### config.mk
export PLATFORM = ihp-sg13g2
export DESIGN_NAME = sipo_reg_rx
export DESIGN_NICKNAME = d
export VERILOG_FILES = /design/src/rtl/piso_pkg.sv /design/src/rtl/sipo_out_buf.sv /design/src/rtl/sipo_reg_rx.sv
export SDC_FILE = /design/constraint.sdc
export NUM_CORES = 1
export LEC_CHECK = 0
export BUFFER_PORTS_ARGS = -buffer_cell sg13g2_buf_2
export CORE_ASPECT_RATIO = 0.9
export CORE_UTILIZATION = 29
export DETAILED_ROUTE_END_ITERATION = 7
export PLACE_DENSITY = 0.45
export SLEW_MARGIN = 20
export SYNTH_ARGS = -nofsm -noshare
export SYNTH_HDL_FRONTEND = slang
export SYNTH_SLANG_ARGS = --single-unit
export TNS_END_PERCENT = 5
### constraint.sdc
create_clock -name clk -period 2.15 [get_ports clk]
set_input_delay 0.3225 -clock clk [delete_from_list [all_inputs] [get_ports clk]]
set_output_delay 0.3225 -clock clk [all_outputs]
set_load 0.005 [all_outputs]
### src/rtl/piso_pkg.sv
// Definitions shared by the PISO transmitter and the SIPO receiver
// (default word width, word type and counter-width helper).
package piso_pkg;

  localparam int DEFAULT_N = 8;

  typedef logic [DEFAULT_N-1:0] word_t;

  function automatic int cnt_w(input int n);
    return $clog2(n);
  endfunction

endpackage

### src/rtl/sipo_out_buf.sv
// One-entry valid/ready holding register for completed words. A completed word
// loads when the buffer is free (empty or draining this edge); otherwise it is dropped.
module sipo_out_buf
  import piso_pkg::*;
#(
  parameter int N = DEFAULT_N
) (
  input  logic         clk,
  input  logic         rst,
  input  logic         word_done,
  input  logic [N-1:0] word_in,
  input  logic         p_ready,
  output logic [N-1:0] p_data,
  output logic         p_valid,
  output logic         overrun
);

  logic [N-1:0] data_q, data_d;
  logic         valid_q, valid_d;
  logic         overrun_q, overrun_d;
  logic         load_s;
  logic         drop_s;

  always_comb begin
    load_s    = word_done && (!valid_q || p_ready);
    drop_s    = word_done && valid_q && !p_ready;
    data_d    = data_q;
    valid_d   = valid_q;
    overrun_d = 1'b0;
    if (load_s) begin
      data_d  = word_in;
      valid_d = 1'b1;
    end else if (drop_s) begin
      overrun_d = 1'b1;
    end else if (valid_q && p_ready) begin
      valid_d = 1'b0;
    end else begin
      valid_d = valid_q;
    end
  end

  always_ff @(posedge clk) begin
    if (rst) begin
      data_q    <= {N{1'b0}};
      valid_q   <= 1'b0;
      overrun_q <= 1'b0;
    end else begin
      data_q    <= data_d;
      valid_q   <= valid_d;
      overrun_q <= overrun_d;
    end
  end

  assign p_data  = data_q;
  assign p_valid = valid_q;
  assign overrun = overrun_q;

endmodule

### src/rtl/sipo_reg_rx.sv
// Serial-in, parallel-out receiver: collects N MSB-first bits while shift_en is
// high and hands each completed word to a one-entry valid/ready output buffer.
module sipo_reg_rx
  import piso_pkg::*;
#(
  parameter int N = DEFAULT_N
) (
  input  logic                clk,
  input  logic                rst,
  input  logic                shift_en,
  input  logic                s_data,
  input  logic                frame_clr,
  output logic [N-1:0]        p_data,
  output logic                p_valid,
  input  logic                p_ready,
  output logic                overrun,
  output logic [cnt_w(N)-1:0] bit_cnt
);

  localparam int CW = cnt_w(N);
  localparam logic [CW-1:0] CNT_MAX = CW'(N - 1);

  // Only N-1 history bits are kept: the oldest bit of a full shift register
  // would be shifted out on the completing edge and is never observable.
  logic [N-2:0]  shreg_q, shreg_d;
  logic [CW-1:0] cnt_q, cnt_d;
  logic [N-1:0]  word_s;
  logic          word_done_s;

  always_comb begin
    word_s      = {shreg_q, s_data};
    shreg_d     = shreg_q;
    cnt_d       = cnt_q;
    word_done_s = 1'b0;
    if (frame_clr) begin
      shreg_d = {(N-1){1'b0}};
      cnt_d   = {CW{1'b0}};
    end else if (shift_en) begin
      shreg_d     = word_s[N-2:0];
      word_done_s = (cnt_q == CNT_MAX);
      if (cnt_q == CNT_MAX) begin
        cnt_d = {CW{1'b0}};
      end else begin
        cnt_d = cnt_q + CW'(1);
      end
    end else begin
      shreg_d = shreg_q;
      cnt_d   = cnt_q;
    end
  end

  always_ff @(posedge clk) begin
    if (rst) begin
      shreg_q <= {(N-1){1'b0}};
      cnt_q   <= {CW{1'b0}};
    end else begin
      shreg_q <= shreg_d;
      cnt_q   <= cnt_d;
    end
  end

  assign bit_cnt = cnt_q;

  sipo_out_buf #(
    .N (N)
  ) u_out_buf (
    .clk       (clk),
    .rst       (rst),
    .word_done (word_done_s),
    .word_in   (word_s),
    .p_ready   (p_ready),
    .p_data    (p_data),
    .p_valid   (p_valid),
    .overrun   (overrun)
  );

endmodule

* Word-level counts from Yosys, hierarchy flattened *
Index checks and enable logic that the tools add are counted.

word-level totals
  register bits after elaboration = 20
  input bits = 6
  output and inout port bits = 13
  logic and storage cells = 26

cells by class
  add/subtract/negate cells = 1
  equal/unequal tests = 2
  multiplexer cells = 7
  reductions and logical operators = 11

operator list
  operator               number
  $mux W1                6
  $logic_and A1 B1 Y1    4
  $reduce_or A2 Y1       2
  $add A3 B1 Y3 const B  1
  $eq A3 B3 Y1 const B   1
  $mux W3                1
  $logic_not A1 Y1       2
  $ne A2 B1 Y1 const B   1
  $reduce_and A2 Y1      1
  $reduce_bool A2 Y1     1
  $logic_or A1 B1 Y1     1

* Longest topological paths before layout *
Gate-level depths: netlist of the first run.

  depth after elaboration = 7
  mapped depth = 4

* Modules after synthesis *
Synthesis of the first run repeated with hierarchy kept, for this count alone.

unflattened totals
  cells, all modules = 88
  area total of the unflattened synthesis = 1,685.6 sq um

by module, submodules not included
  module        instances  cells an instance  area an instance (sq um)  sequential area each (sq um)
  sipo_out_buf  1          43                 876.4                     489.9
  sipo_reg_rx   1          45                 809.2                     489.9

* Worst setup path after synthesis of the first run *
No wires, ideal clock.

  path type = input to register
  from = in shift_en
  to = reg u_out_buf.data_q[0] (netlist: u_out_buf.p_data[0])
  setup time = 122 ps
  arrival time = 1,050 ps
  required time = 2,028 ps
  slack = 978 ps
  stages on the path = 4
  path through = buf_8 > nand4_1 > nor3_2 > mux2_1

on the way
  word-level cells in the longest chain between the ends = 3

ends and longest elaborated chain
  item                  line                source
  from (decl)           sipo_reg_rx.sv:10   input logic shift_en,
  $mux W1               sipo_reg_rx.sv:38   end else if (shift_en) begin
  $mux W1               sipo_reg_rx.sv:35   if (frame_clr) begin
  $logic_and A1 B1 Y1   sipo_out_buf.sv:25  load_s = word_done && (!valid_q || p_ready);
  to (signal assigned)  sipo_out_buf.sv:44  data_q <= {N{1'b0}};
  to (signal assigned)  sipo_out_buf.sv:48  data_q <= data_d;
  to (decl)             sipo_out_buf.sv:18  logic [N-1:0] data_q, data_d;

Every way passes these cells.
A chain may end at the register's enable or synchronous reset.

* Worst setup path after layout of the first run *
  from = reg cnt_q[1] (netlist: bit_cnt[1])
  to = reg u_out_buf.data_q[5] (netlist: u_out_buf.p_data[5])

on the way
  word-level cells in the longest chain between the ends = 4

ends and longest elaborated chain
  item                    line                source
  from (decl)             sipo_reg_rx.sv:26   logic [CW-1:0] cnt_q, cnt_d;
  from (signal assigned)  sipo_reg_rx.sv:55   cnt_q <= {CW{1'b0}};
  from (signal assigned)  sipo_reg_rx.sv:58   cnt_q <= cnt_d;
  $eq A3 B3 Y1            sipo_reg_rx.sv:40   word_done_s = (cnt_q == CNT_MAX);
  $mux W1                 sipo_reg_rx.sv:38
  $mux W1                 sipo_reg_rx.sv:35
  $logic_and A1 B1 Y1     sipo_out_buf.sv:25

Every way passes these cells.

==> flow_summary.toml, run 1 <==
[run_status]
status = "completed"

[global_routing]
grt.total_usage_pct = 3.310
antenna_found_initial = 0
grt_pass1_vias = 688
grt_max_degree = 9
grt_pass1_wl_um = 4104
overflow = 0

[route]
drc = 0
ant_nets = 0
num_vias = 634
initialDrtViolationCount = 15
first_pass_iters = 4
via_per_inst = 4.915
routedWlPerCell_um = 19.88
drt-total-wl_um = 2565

[sta]
setup_violations = 0
worstMarginPinSlew_ns = 0.3617
finalCritPeriodShare_pct = 54.13
clock_skew_ns = 0.003170
hold_viol = 0
finalSetupTns_ns = 0
finalMaxSlewViolations = 0
drv_fanout = 0
fmax_mhz = 859.3
grt_setup_unrepaired = "no"
slew_headroom_pct = 85.58
min_period_ns = 1.164

[run]
cap_violations = 0

[critical_path]
cp_max_fo = 8
crit_type = "flop to flop"
cp-end-kind = "flop"
arrival_ns = 1.24
ff2ff_setup_slack_ns = 0.99
cp-start-kind = "flop"
cp.required_ns = 2.22

[floorplanning]
rows = 18
die-area_sq_um = 12310
die_x_um = 115.0
initial_core_util_pct = 30.82
die_h_um = 107.0
io_pins = 19
tapCellCount = 0
fp.coreArea_sq_um = 5421

[clocking]
cts_resized = 0
cts_tree = "built"
root_buffer = "buf_4"
hold_buffers = 0
clockBufferDepth = 2
clkSlewWorstSetupHoldPaths_ns = 0.04
clkLatencyLatePin_ns = 0.19
h-tree-depth = 2
cts_sinks = 20
cts_buffers = 5
cts_setup_buffers = 0

[logic_synthesis]
syn-instance-count = 87
syn_area_sq_um = 1671
synth_top_area_cell = "dfrbpq_1"
synth.area.top_cells = "dfrbpq_1 (59%), nor2b_1 (9.8%), mux2_1 (8.7%)"
synth_warnings = 1
synth.distinct_cells = 18
syn_area_per_cell_sq_um = 19.21
synth_top_cell_area_share_pct = 58.63
synth_seq_area_share_pct = 58.63
ys_ff_latch = 20

[layout]
final_area_sq_um = 2029
final_nets = 137
final_core_util_pct = 37.42
final_cells = 129
insertedDiodeCount = 0
synthToLayoutAreaGrowth_pct = 21.39
layout-drive-gt1-share_pct = 18.60

[power]
power.density_nw_per_um2 = 342.9
leakage_nw = 216.3
power_mw = 0.6956
peakVddDrop_uv = 1192

[placed_design]
routabilityCongestion = 0.4484
dpl.hpwl_um = 1970
dp.cells = 124
placed_area_sq_um = 1956
port_buffers = 18

[worst_hold_path]
hold_class = "flop to flop"
-- state kept, by name, summed over array words and instances (netlist names) --
signal             cells
bit_cnt                3
shreg_q                7
u_out_buf.overrun      1
u_out_buf.p_data       8
u_out_buf.p_valid      1
-- final timing paths --
path | start | endpoint | depth (start not counted)
min reg2reg | shreg_q[6]$_SDFFE_PP0P_ | shreg_q[6]$_SDFFE_PP0P_ | 2
max | bit_cnt[1]$_SDFFE_PP0P_ | u_out_buf.p_data[5]$_SDFFE_PP0P_ | 3
min | shreg_q[6]$_SDFFE_PP0P_ | shreg_q[6]$_SDFFE_PP0P_ | 2
max reg2reg | bit_cnt[1]$_SDFFE_PP0P_ | u_out_buf.p_data[5]$_SDFFE_PP0P_ | 3
-- cell usage after synthesis, drive strengths merged --
library cell	instances
dfrbpq	20
nor2b	18
mux2	8
nand2	8
nand2b	8
a21oi	7
buf	5
nor2	3
nor3	2
xor2	2
nand3	1
nand4	1
o21ai	1
or2	1
tiehi	1
xnor2	1
-- routing by layer --
metal | track usage, % | routed length (um)
Metal5 | 0 | 0
Metal2 | 7.747 | 1322
Metal3 | 5.713 | 1238
Metal4 | 0 | 4
-- worst max-delay path: stages, from the launching register on --
cell	delay, ns
dfrbpq_1	0.22
nand4_1	0.23
nor3_2	0.37
mux2_1	0.23
-- placed cells by master (no fill, tap or decap) --
master    Yosys  final
nor3_2        1      1
buf_1         4      5
or2_1         1      1
buf_4         0      5
nor2_1        3      3
a21oi_1       7      7
nand2b_1      8      8
mux2_1        8      8
o21ai_1       1      1
tiehi         1     20
nor3_1        1      1
nand4_1       1      1
buf_2         0     18
nand3_1       1      1
xor2_1        2      2
nand2_1       8      8
nor2b_1      18     18
dfrbpq_1     20     20
xnor2_1       1      1
-- per-stage QoR --
| step | hold slack (ns) | setup slack, ns |
|---|---|---|
| after floorplan | 0.2803 | 0.9781 |
| after global placement | 0.2959 | 0.8107 |
| after detailed placement | 0.3015 | 0.7842 |
| after CTS | 0.3135 | 0.9483 |
| after global routing | 0.3276 | 0.8739 |
| final | 0.3065 | 0.9862 |
-- area by class of cell --
cell class | instances | area (sq um)
Sequential cell | 20 | 979.8
Multi-Input combinational cell | 61 | 631.4
Clock buffer | 5 | 72.58
Timing Repair Buffer | 23 | 199.6
Fill cell | 362 | 3393
Tie cell | 20 | 145.2
-- cell families (layout without fill, tap and decap cells) --
kind of cell / after synthesis / count (layout) / synth area share, %
AND/OR/NAND/NOR: 42 / 42 / 22.15
flip-flops: 20 / 20 / 58.63
AO/OA/AOI/OAI: 8 / 8 / 4.343
multiplexers: 8 / 8 / 8.686
buffers and inverters: 5 / 28 / 3.149
XOR/XNOR: 3 / 3 / 2.606
other: 1 / 20 / 0.4343
-- power by group --
group	internal [mW]	switching, mW	total (mW)
Sequential	0.505	0.00127	0.506
Clock	0.0854	0.0812	0.167
Combinational	0.00896	0.0138	0.0228
Total	0.599	0.0963	0.696
Power figures use the tool's default switching activity.
==> inputs of run 2 (changes only) <==
==> constraint.sdc (replaced) <==
create_clock -name clk -period 1.15 [get_ports clk]
set_input_delay 0.1725 -clock clk [delete_from_list [all_inputs] [get_ports clk]]
set_output_delay 0.1725 -clock clk [all_outputs]
set_load 0.005 [all_outputs]
==> run 2 against run 1 <==
  * Core utilization rose by 0.30 points
  * Cell area up 0.81%
  * Worst setup slack got worse by 0.82 ns
  * Routed wire length decreased by 1.9%
  * Clock power up 88%
  * Sequential share of layout area decreased by 0.39 points
  * Largest power group unchanged
  * Sequential power increased by 87%
==> flow_summary.toml, run 2 (same netlist as run 1, synthesis figures left out) <==
[placed_design]
dpl.hpwl_um = 1908
placed_area_sq_um = 1972
routabilityCongestion = 0.4482
port_buffers = 18

[sta]
slew_headroom_pct = 93.58
min_period_ns = 0.9876
fmax_mhz = 1013
grt_setup_unrepaired = "no"
worstMarginPinSlew_ns = 0.1610
setup_violations = 0
finalSetupTns_ns = 0
finalCritPeriodShare_pct = 85.88
clock_skew_ns = 0.001718
hold_viol = 0
finalMaxSlewViolations = 0
drv_fanout = 0

[layout]
seqCellArea_sq_um = 979.8
final_nets = 139
multi_input_area_sq_um = 631.4
final_core_util_pct = 37.72
fill_cells = 357
layout-drive-gt1-share_pct = 19.08
insertedDiodeCount = 0
largest_reg_flops = 8
final_area_sq_um = 2045
layout_common_cells = "dfrbpq_1 (20), tiehi (20), buf_2 (19), nor2b_1 (18)"
synthToLayoutAreaGrowth_pct = 22.37

[critical_path]
cp.required_ns = 1.23
cp-start-kind = "flop"
cp_max_fo = 8
crit_type = "flop to flop"
r2r_cells = 4
cp-end-kind = "flop"
arrival_ns = 1.06

[run]
cap_violations = 0

[floorplanning]
die_h_um = 107.0
io_pins = 19
die_x_um = 115.0
die-area_sq_um = 12310
initial_core_util_pct = 30.82
fp.coreArea_sq_um = 5421
rows = 18
tapCellCount = 0

[global_routing]
grt_pass1_wl_um = 4226
antenna_found_initial = 0
grt_pass1_vias = 690
grt_max_degree = 9
overflow = 0
grt.total_usage_pct = 3.336

[power]
power_mw = 1.302
peakVddDrop_uv = 2201
leakage_nw = 215.4
power.density_nw_per_um2 = 636.8

[route]
first_pass_iters = 4
num_vias = 639
routedWlPerCell_um = 19.20
ant_nets = 0
drc = 0
drt-total-wl_um = 2515
via_per_inst = 4.878
initialDrtViolationCount = 55

[clocking]
cts_setup_buffers = 0
root_buffer = "buf_4"
hold_buffers = 0
cts_sinks = 20
clkSlewWorstSetupHoldPaths_ns = 0.04
cts_tree = "built"
clkLatencyLatePin_ns = 0.19
h-tree-depth = 2
clockBufferDepth = 2
cts_buffers = 5
cts_resized = 0

[run_status]
status = "completed"

[worst_hold_path]
worstHoldPathCells = 3
hold_class = "primary input to flop"
[run 2: changes by cell type in the layout (fill, tap and decap cells not counted), sizes merged]
| cell | before | now |
|---|---|---|
| buf | 28 | 30 |
[run 2: layer usage]
metal,vias to the layer above,GRT usage [%],wire [um]
Metal4,0,0,44
Metal3,2,5.381,1230
Metal2,271,8.297,1240
Metal1,366,-,-
Metal5,-,0,0
[run 2: critical path, cell delays in order, from the launching register on]
cell      delay [ns]
dfrbpq_1        0.22
nand4_1         0.19
nor3_2          0.11
buf_2           0.17
mux2_1          0.18
[run 2: power by group]
part	switching (mW)	internal, mW
registers	0.00238	0.943
clock network	0.154	0.160
logic	0.0253	0.0167
total	0.182	1.12
[run 2: area by class of cell]
class                           instances  share of cell area (%)
Sequential cell                        20                   47.91
Multi-Input combinational cell         61                   30.88
Timing Repair Buffer                   25                   10.56
Tie cell                               20                   7.098
Clock buffer                            5                   3.549
[run 2: stage by stage]
step / std cells / hold slack, ns / setup slack [ns]
global placement: 126 / 0.2931 / 0.1486
global route: 131 / 0.1755 / 0.03362
CTS: 131 / 0.1668 / 0.1399
finish: 131 / 0.1718 / 0.1624
detailed placement: 126 / 0.2963 / 0.1377
floorplan: 106 / 0.2803 / 0.1281
[run 2: worst paths after layout]
| kind | endpoint | from | slack, ns |
|---|---|---|---|
| worst max register to register | u_out_buf.p_data[3]$_SDFFE_PP0P_ | bit_cnt[1]$_SDFFE_PP0P_ | 0.16 |
| worst min-delay path | shreg_q[0]$_SDFFE_PP0P_ | s_data | 0.17 |
| worst min register to register | u_out_buf.overrun$_SDFF_PP0_ | u_out_buf.p_valid$_SDFFE_PP0P_ | 0.31 |
| worst max-delay path | u_out_buf.p_data[3]$_SDFFE_PP0P_ | bit_cnt[1]$_SDFFE_PP0P_ | 0.16 |
==> inputs of run 3 (changes only) <==
--- a/config.mk
+++ b/config.mk
@@ -5,6 +5,7 @@
 export SDC_FILE = /design/constraint.sdc
 export NUM_CORES = 1
 export LEC_CHECK = 0
+export ABC_AREA = 1
 export BUFFER_PORTS_ARGS = -buffer_cell sg13g2_buf_2
 export CORE_ASPECT_RATIO = 0.9
 export CORE_UTILIZATION = 29
==> run 3 against run 2 <==
  * Register-to-register slack improved by 0.06 ns
  * Via count increased by 9.5%
  * Cell area shrank 0.89%
  * Final cell count is 9.9% higher
  * Hold slack lost 0.052 ns
  * Critical path depth grew 2
  * Die area down 1.3%
  * Global-route usage grew 0.26 points
  * Critical endpoint unchanged
  * Total power grew 0.66%
  * Core utilization is 0.12 points higher
  * Highest routed layer unchanged
  * Fmax increased by 6.9%
==> flow_summary.toml, run 3 <==
[clocking]
cts_setup_buffers = 0
cts_sinks = 20
clkSlewWorstSetupHoldPaths_ns = 0.04
cts_tree = "built"
root_buffer = "buf_4"
cts_resized = 0
hold_buffers = 0
clkLatencyLatePin_ns = 0.19
cts_buffers = 5
clockBufferDepth = 2
h-tree-depth = 2

[critical_path]
crit_type = "flop to flop"
cp_max_fo = 8
cp-end-kind = "flop"
path_cells = "nand2_2 -> nor3_2 -> nand2_2 -> buf_1 -> nand2b_1 -> nor2b_1"
cp-start-kind = "flop"
max_stage_delay_ns = 0.21
cp_slowest_cell = "dfrbpq_1"
cp-endpoint = "u_out_buf.p_data[3]$_SDFFE_PP0P_"
r2r_end = "u_out_buf.p_data[3]$_SDFFE_PP0P_"
cp-startpoint = "bit_cnt[0]$_SDFFE_PP0P_"
cp.required_ns = 1.21
r2r_cells = 6
crit_buf_inv = 1
reg2reg_from = "bit_cnt[0]$_SDFFE_PP0P_"
cp.depth = 6
path_common_cell = "nand2_2"
critPathTopFamily = "simple AND/OR/NAND/NOR gates"
ff2ff_setup_slack_ns = 0.23
arrival_ns = 0.99

[power]
peakVddDrop_uv = 3738
power_switching_mw = 0.1851
internal_power_mw = 1.125
power_frac_clock_pct = 23.4
sw_frac_of_total_pct = 14.12
seqPwrFrac_pct = 72.9
leakage_nw = 211.6
power.density_nw_per_um2 = 646.7
combPwrFrac_pct = 3.7

[placed_design]
placed_area_sq_um = 1954
dp.cells = 139
port_buffers = 18
dpl.hpwl_um = 2122
routabilityCongestion = 0.4534

[global_routing]
grt_pass1_wl_um = 4500
overflow = 0
grt_pass1_vias = 735
grt_max_degree = 9
grt.total_usage_pct = 3.592
antenna_found_initial = 0

[layout]
final_nets = 152
layout_common_cells = "dfrbpq_1 (20), tiehi (20), buf_2 (18), inv_1 (15), nand2_1 (9)"
final_cells = 144
synthToLayoutAreaGrowth_pct = 23.56
final_core_util_pct = 37.84
insertedDiodeCount = 0
layout-drive-gt1-share_pct = 20.14
largest_reg_flops = 8
final_area_sq_um = 2027

[logic_synthesis]
syn-instance-count = 100
synth_seq_area_share_pct = 59.73
synth-main-ff-cell = "dfrbpq_1"
synth_top_area_cell = "dfrbpq_1"
syn_area_per_cell_sq_um = 16.40
ys_ff_latch = 20
synth.area.top_cells = "dfrbpq_1 (60%), inv_1 (5.0%), a21oi_1 (4.4%)"
synth_commonest_cells = "dfrbpq_1 (20), inv_1 (15), nand2_1 (9)"
synth_warnings = 1
synth_top_cell_area_share_pct = 59.73
syn_area_sq_um = 1640
synth.distinct_cells = 18
synth_most_common_cell = "dfrbpq_1"

[sta]
min_period_ns = 0.9236
finalCritPeriodShare_pct = 80.32
finalMaxSlewViolations = 0
drv_fanout = 0
fmax_mhz = 1083
setup_violations = 0
hold_viol = 0
clock_skew_ns = 0.003302
slew_headroom_pct = 92.56
finalSetupTns_ns = 0
grt_setup_unrepaired = "no"
worstMarginPinSlew_ns = 0.1866

[floorplanning]
io_pins = 19
rows = 18
die_h_um = 106.3
initial_core_util_pct = 30.62
fp.coreArea_sq_um = 5356
die-area_sq_um = 12150
tapCellCount = 0
die_x_um = 114.3

[route]
first_pass_iters = 4
drt-total-wl_um = 2673
drc = 0
routedWlPerCell_um = 18.56
num_vias = 700
wl_metal4_um = 1
initialDrtViolationCount = 46
metal3_length_um = 1230
metal2_length_um = 1441
ant_nets = 0
via_per_inst = 4.861

[run]
cap_violations = 0

[worst_hold_path]
hold_class = "primary input to flop"

[run_status]
status = "completed"
-- run 3: cell count changes in the layout (fill, tap and decap cells not counted), sizes merged, moves of 6 or more --
cell,change
inv,+16
mux2,-8
nand3,+7
nor2b,-10
o21ai,+6
-- run 3: kinds of logic (layout without fill, tap and decap cells) --
family / count (synthesis) / count (layout) / share of synthesized area, %
compound gates: 16 / 16 / 9.181
buf+inv: 18 / 43 / 6.416
flops: 20 / 20 / 59.73
other cells: 1 / 20 / 0.4425
simple gates: 45 / 45 / 24.23
-- run 3: metal layers --
metal,track usage [%],share of wire (%)
Metal2,8.899,54
Metal3,5.823,46
Metal4,0,0.037
Metal5,0,0
-- run 3: cell type report --
| type | count | area, sq um |
|---|---|---|
| Inverter | 16 | 88.91 |
| Tie cell | 20 | 145.2 |
| Timing Repair Buffer | 22 | 192.3 |
| Sequential cell | 20 | 979.8 |
| Clock buffer | 5 | 72.58 |
| Fill cell | 363 | 3329 |
| Multi-Input combinational cell | 61 | 547.9 |
-- run 3: power by group through the flow --
stage | registers [mW] | clock network [mW] | logic [mW]
finish | 0.955 | 0.307 | 0.0481
detailed placement | 0.966 | 0 | 0.0478
floorplan | 0.965 | 0 | 0.0301
global route | 0.954 | 0.355 | 0.0570
CTS | 0.955 | 0.320 | 0.0481
global placement | 0.966 | 0 | 0.0472
-- run 3: how the worst min path moves through the flow --
stage,to,cells after the start,startpoint
after floorplan,u_out_buf.p_valid$_SDFFE_PP0P_,1,rst
after global placement,shreg_q[6]$_SDFFE_PP0P_,2,shreg_q[6]$_SDFFE_PP0P_
after detailed placement,shreg_q[6]$_SDFFE_PP0P_,2,shreg_q[6]$_SDFFE_PP0P_
after CTS,u_out_buf.p_valid$_SDFFE_PP0P_,2,rst
after global routing,u_out_buf.p_valid$_SDFFE_PP0P_,2,rst
final,u_out_buf.p_valid$_SDFFE_PP0P_,2,rst
-- run 3: through the flow --
stage,setup slack (ns),power [mW],hold slack (ns)
final,0.2264,1.311,0.1201
after global routing,0.09205,1.367,0.1238
after CTS,0.1932,1.323,0.1141
after detailed placement,0.1491,1.014,0.2907
after global placement,0.1811,1.013,0.2886
after floorplan,0.4160,0.9954,0.2252
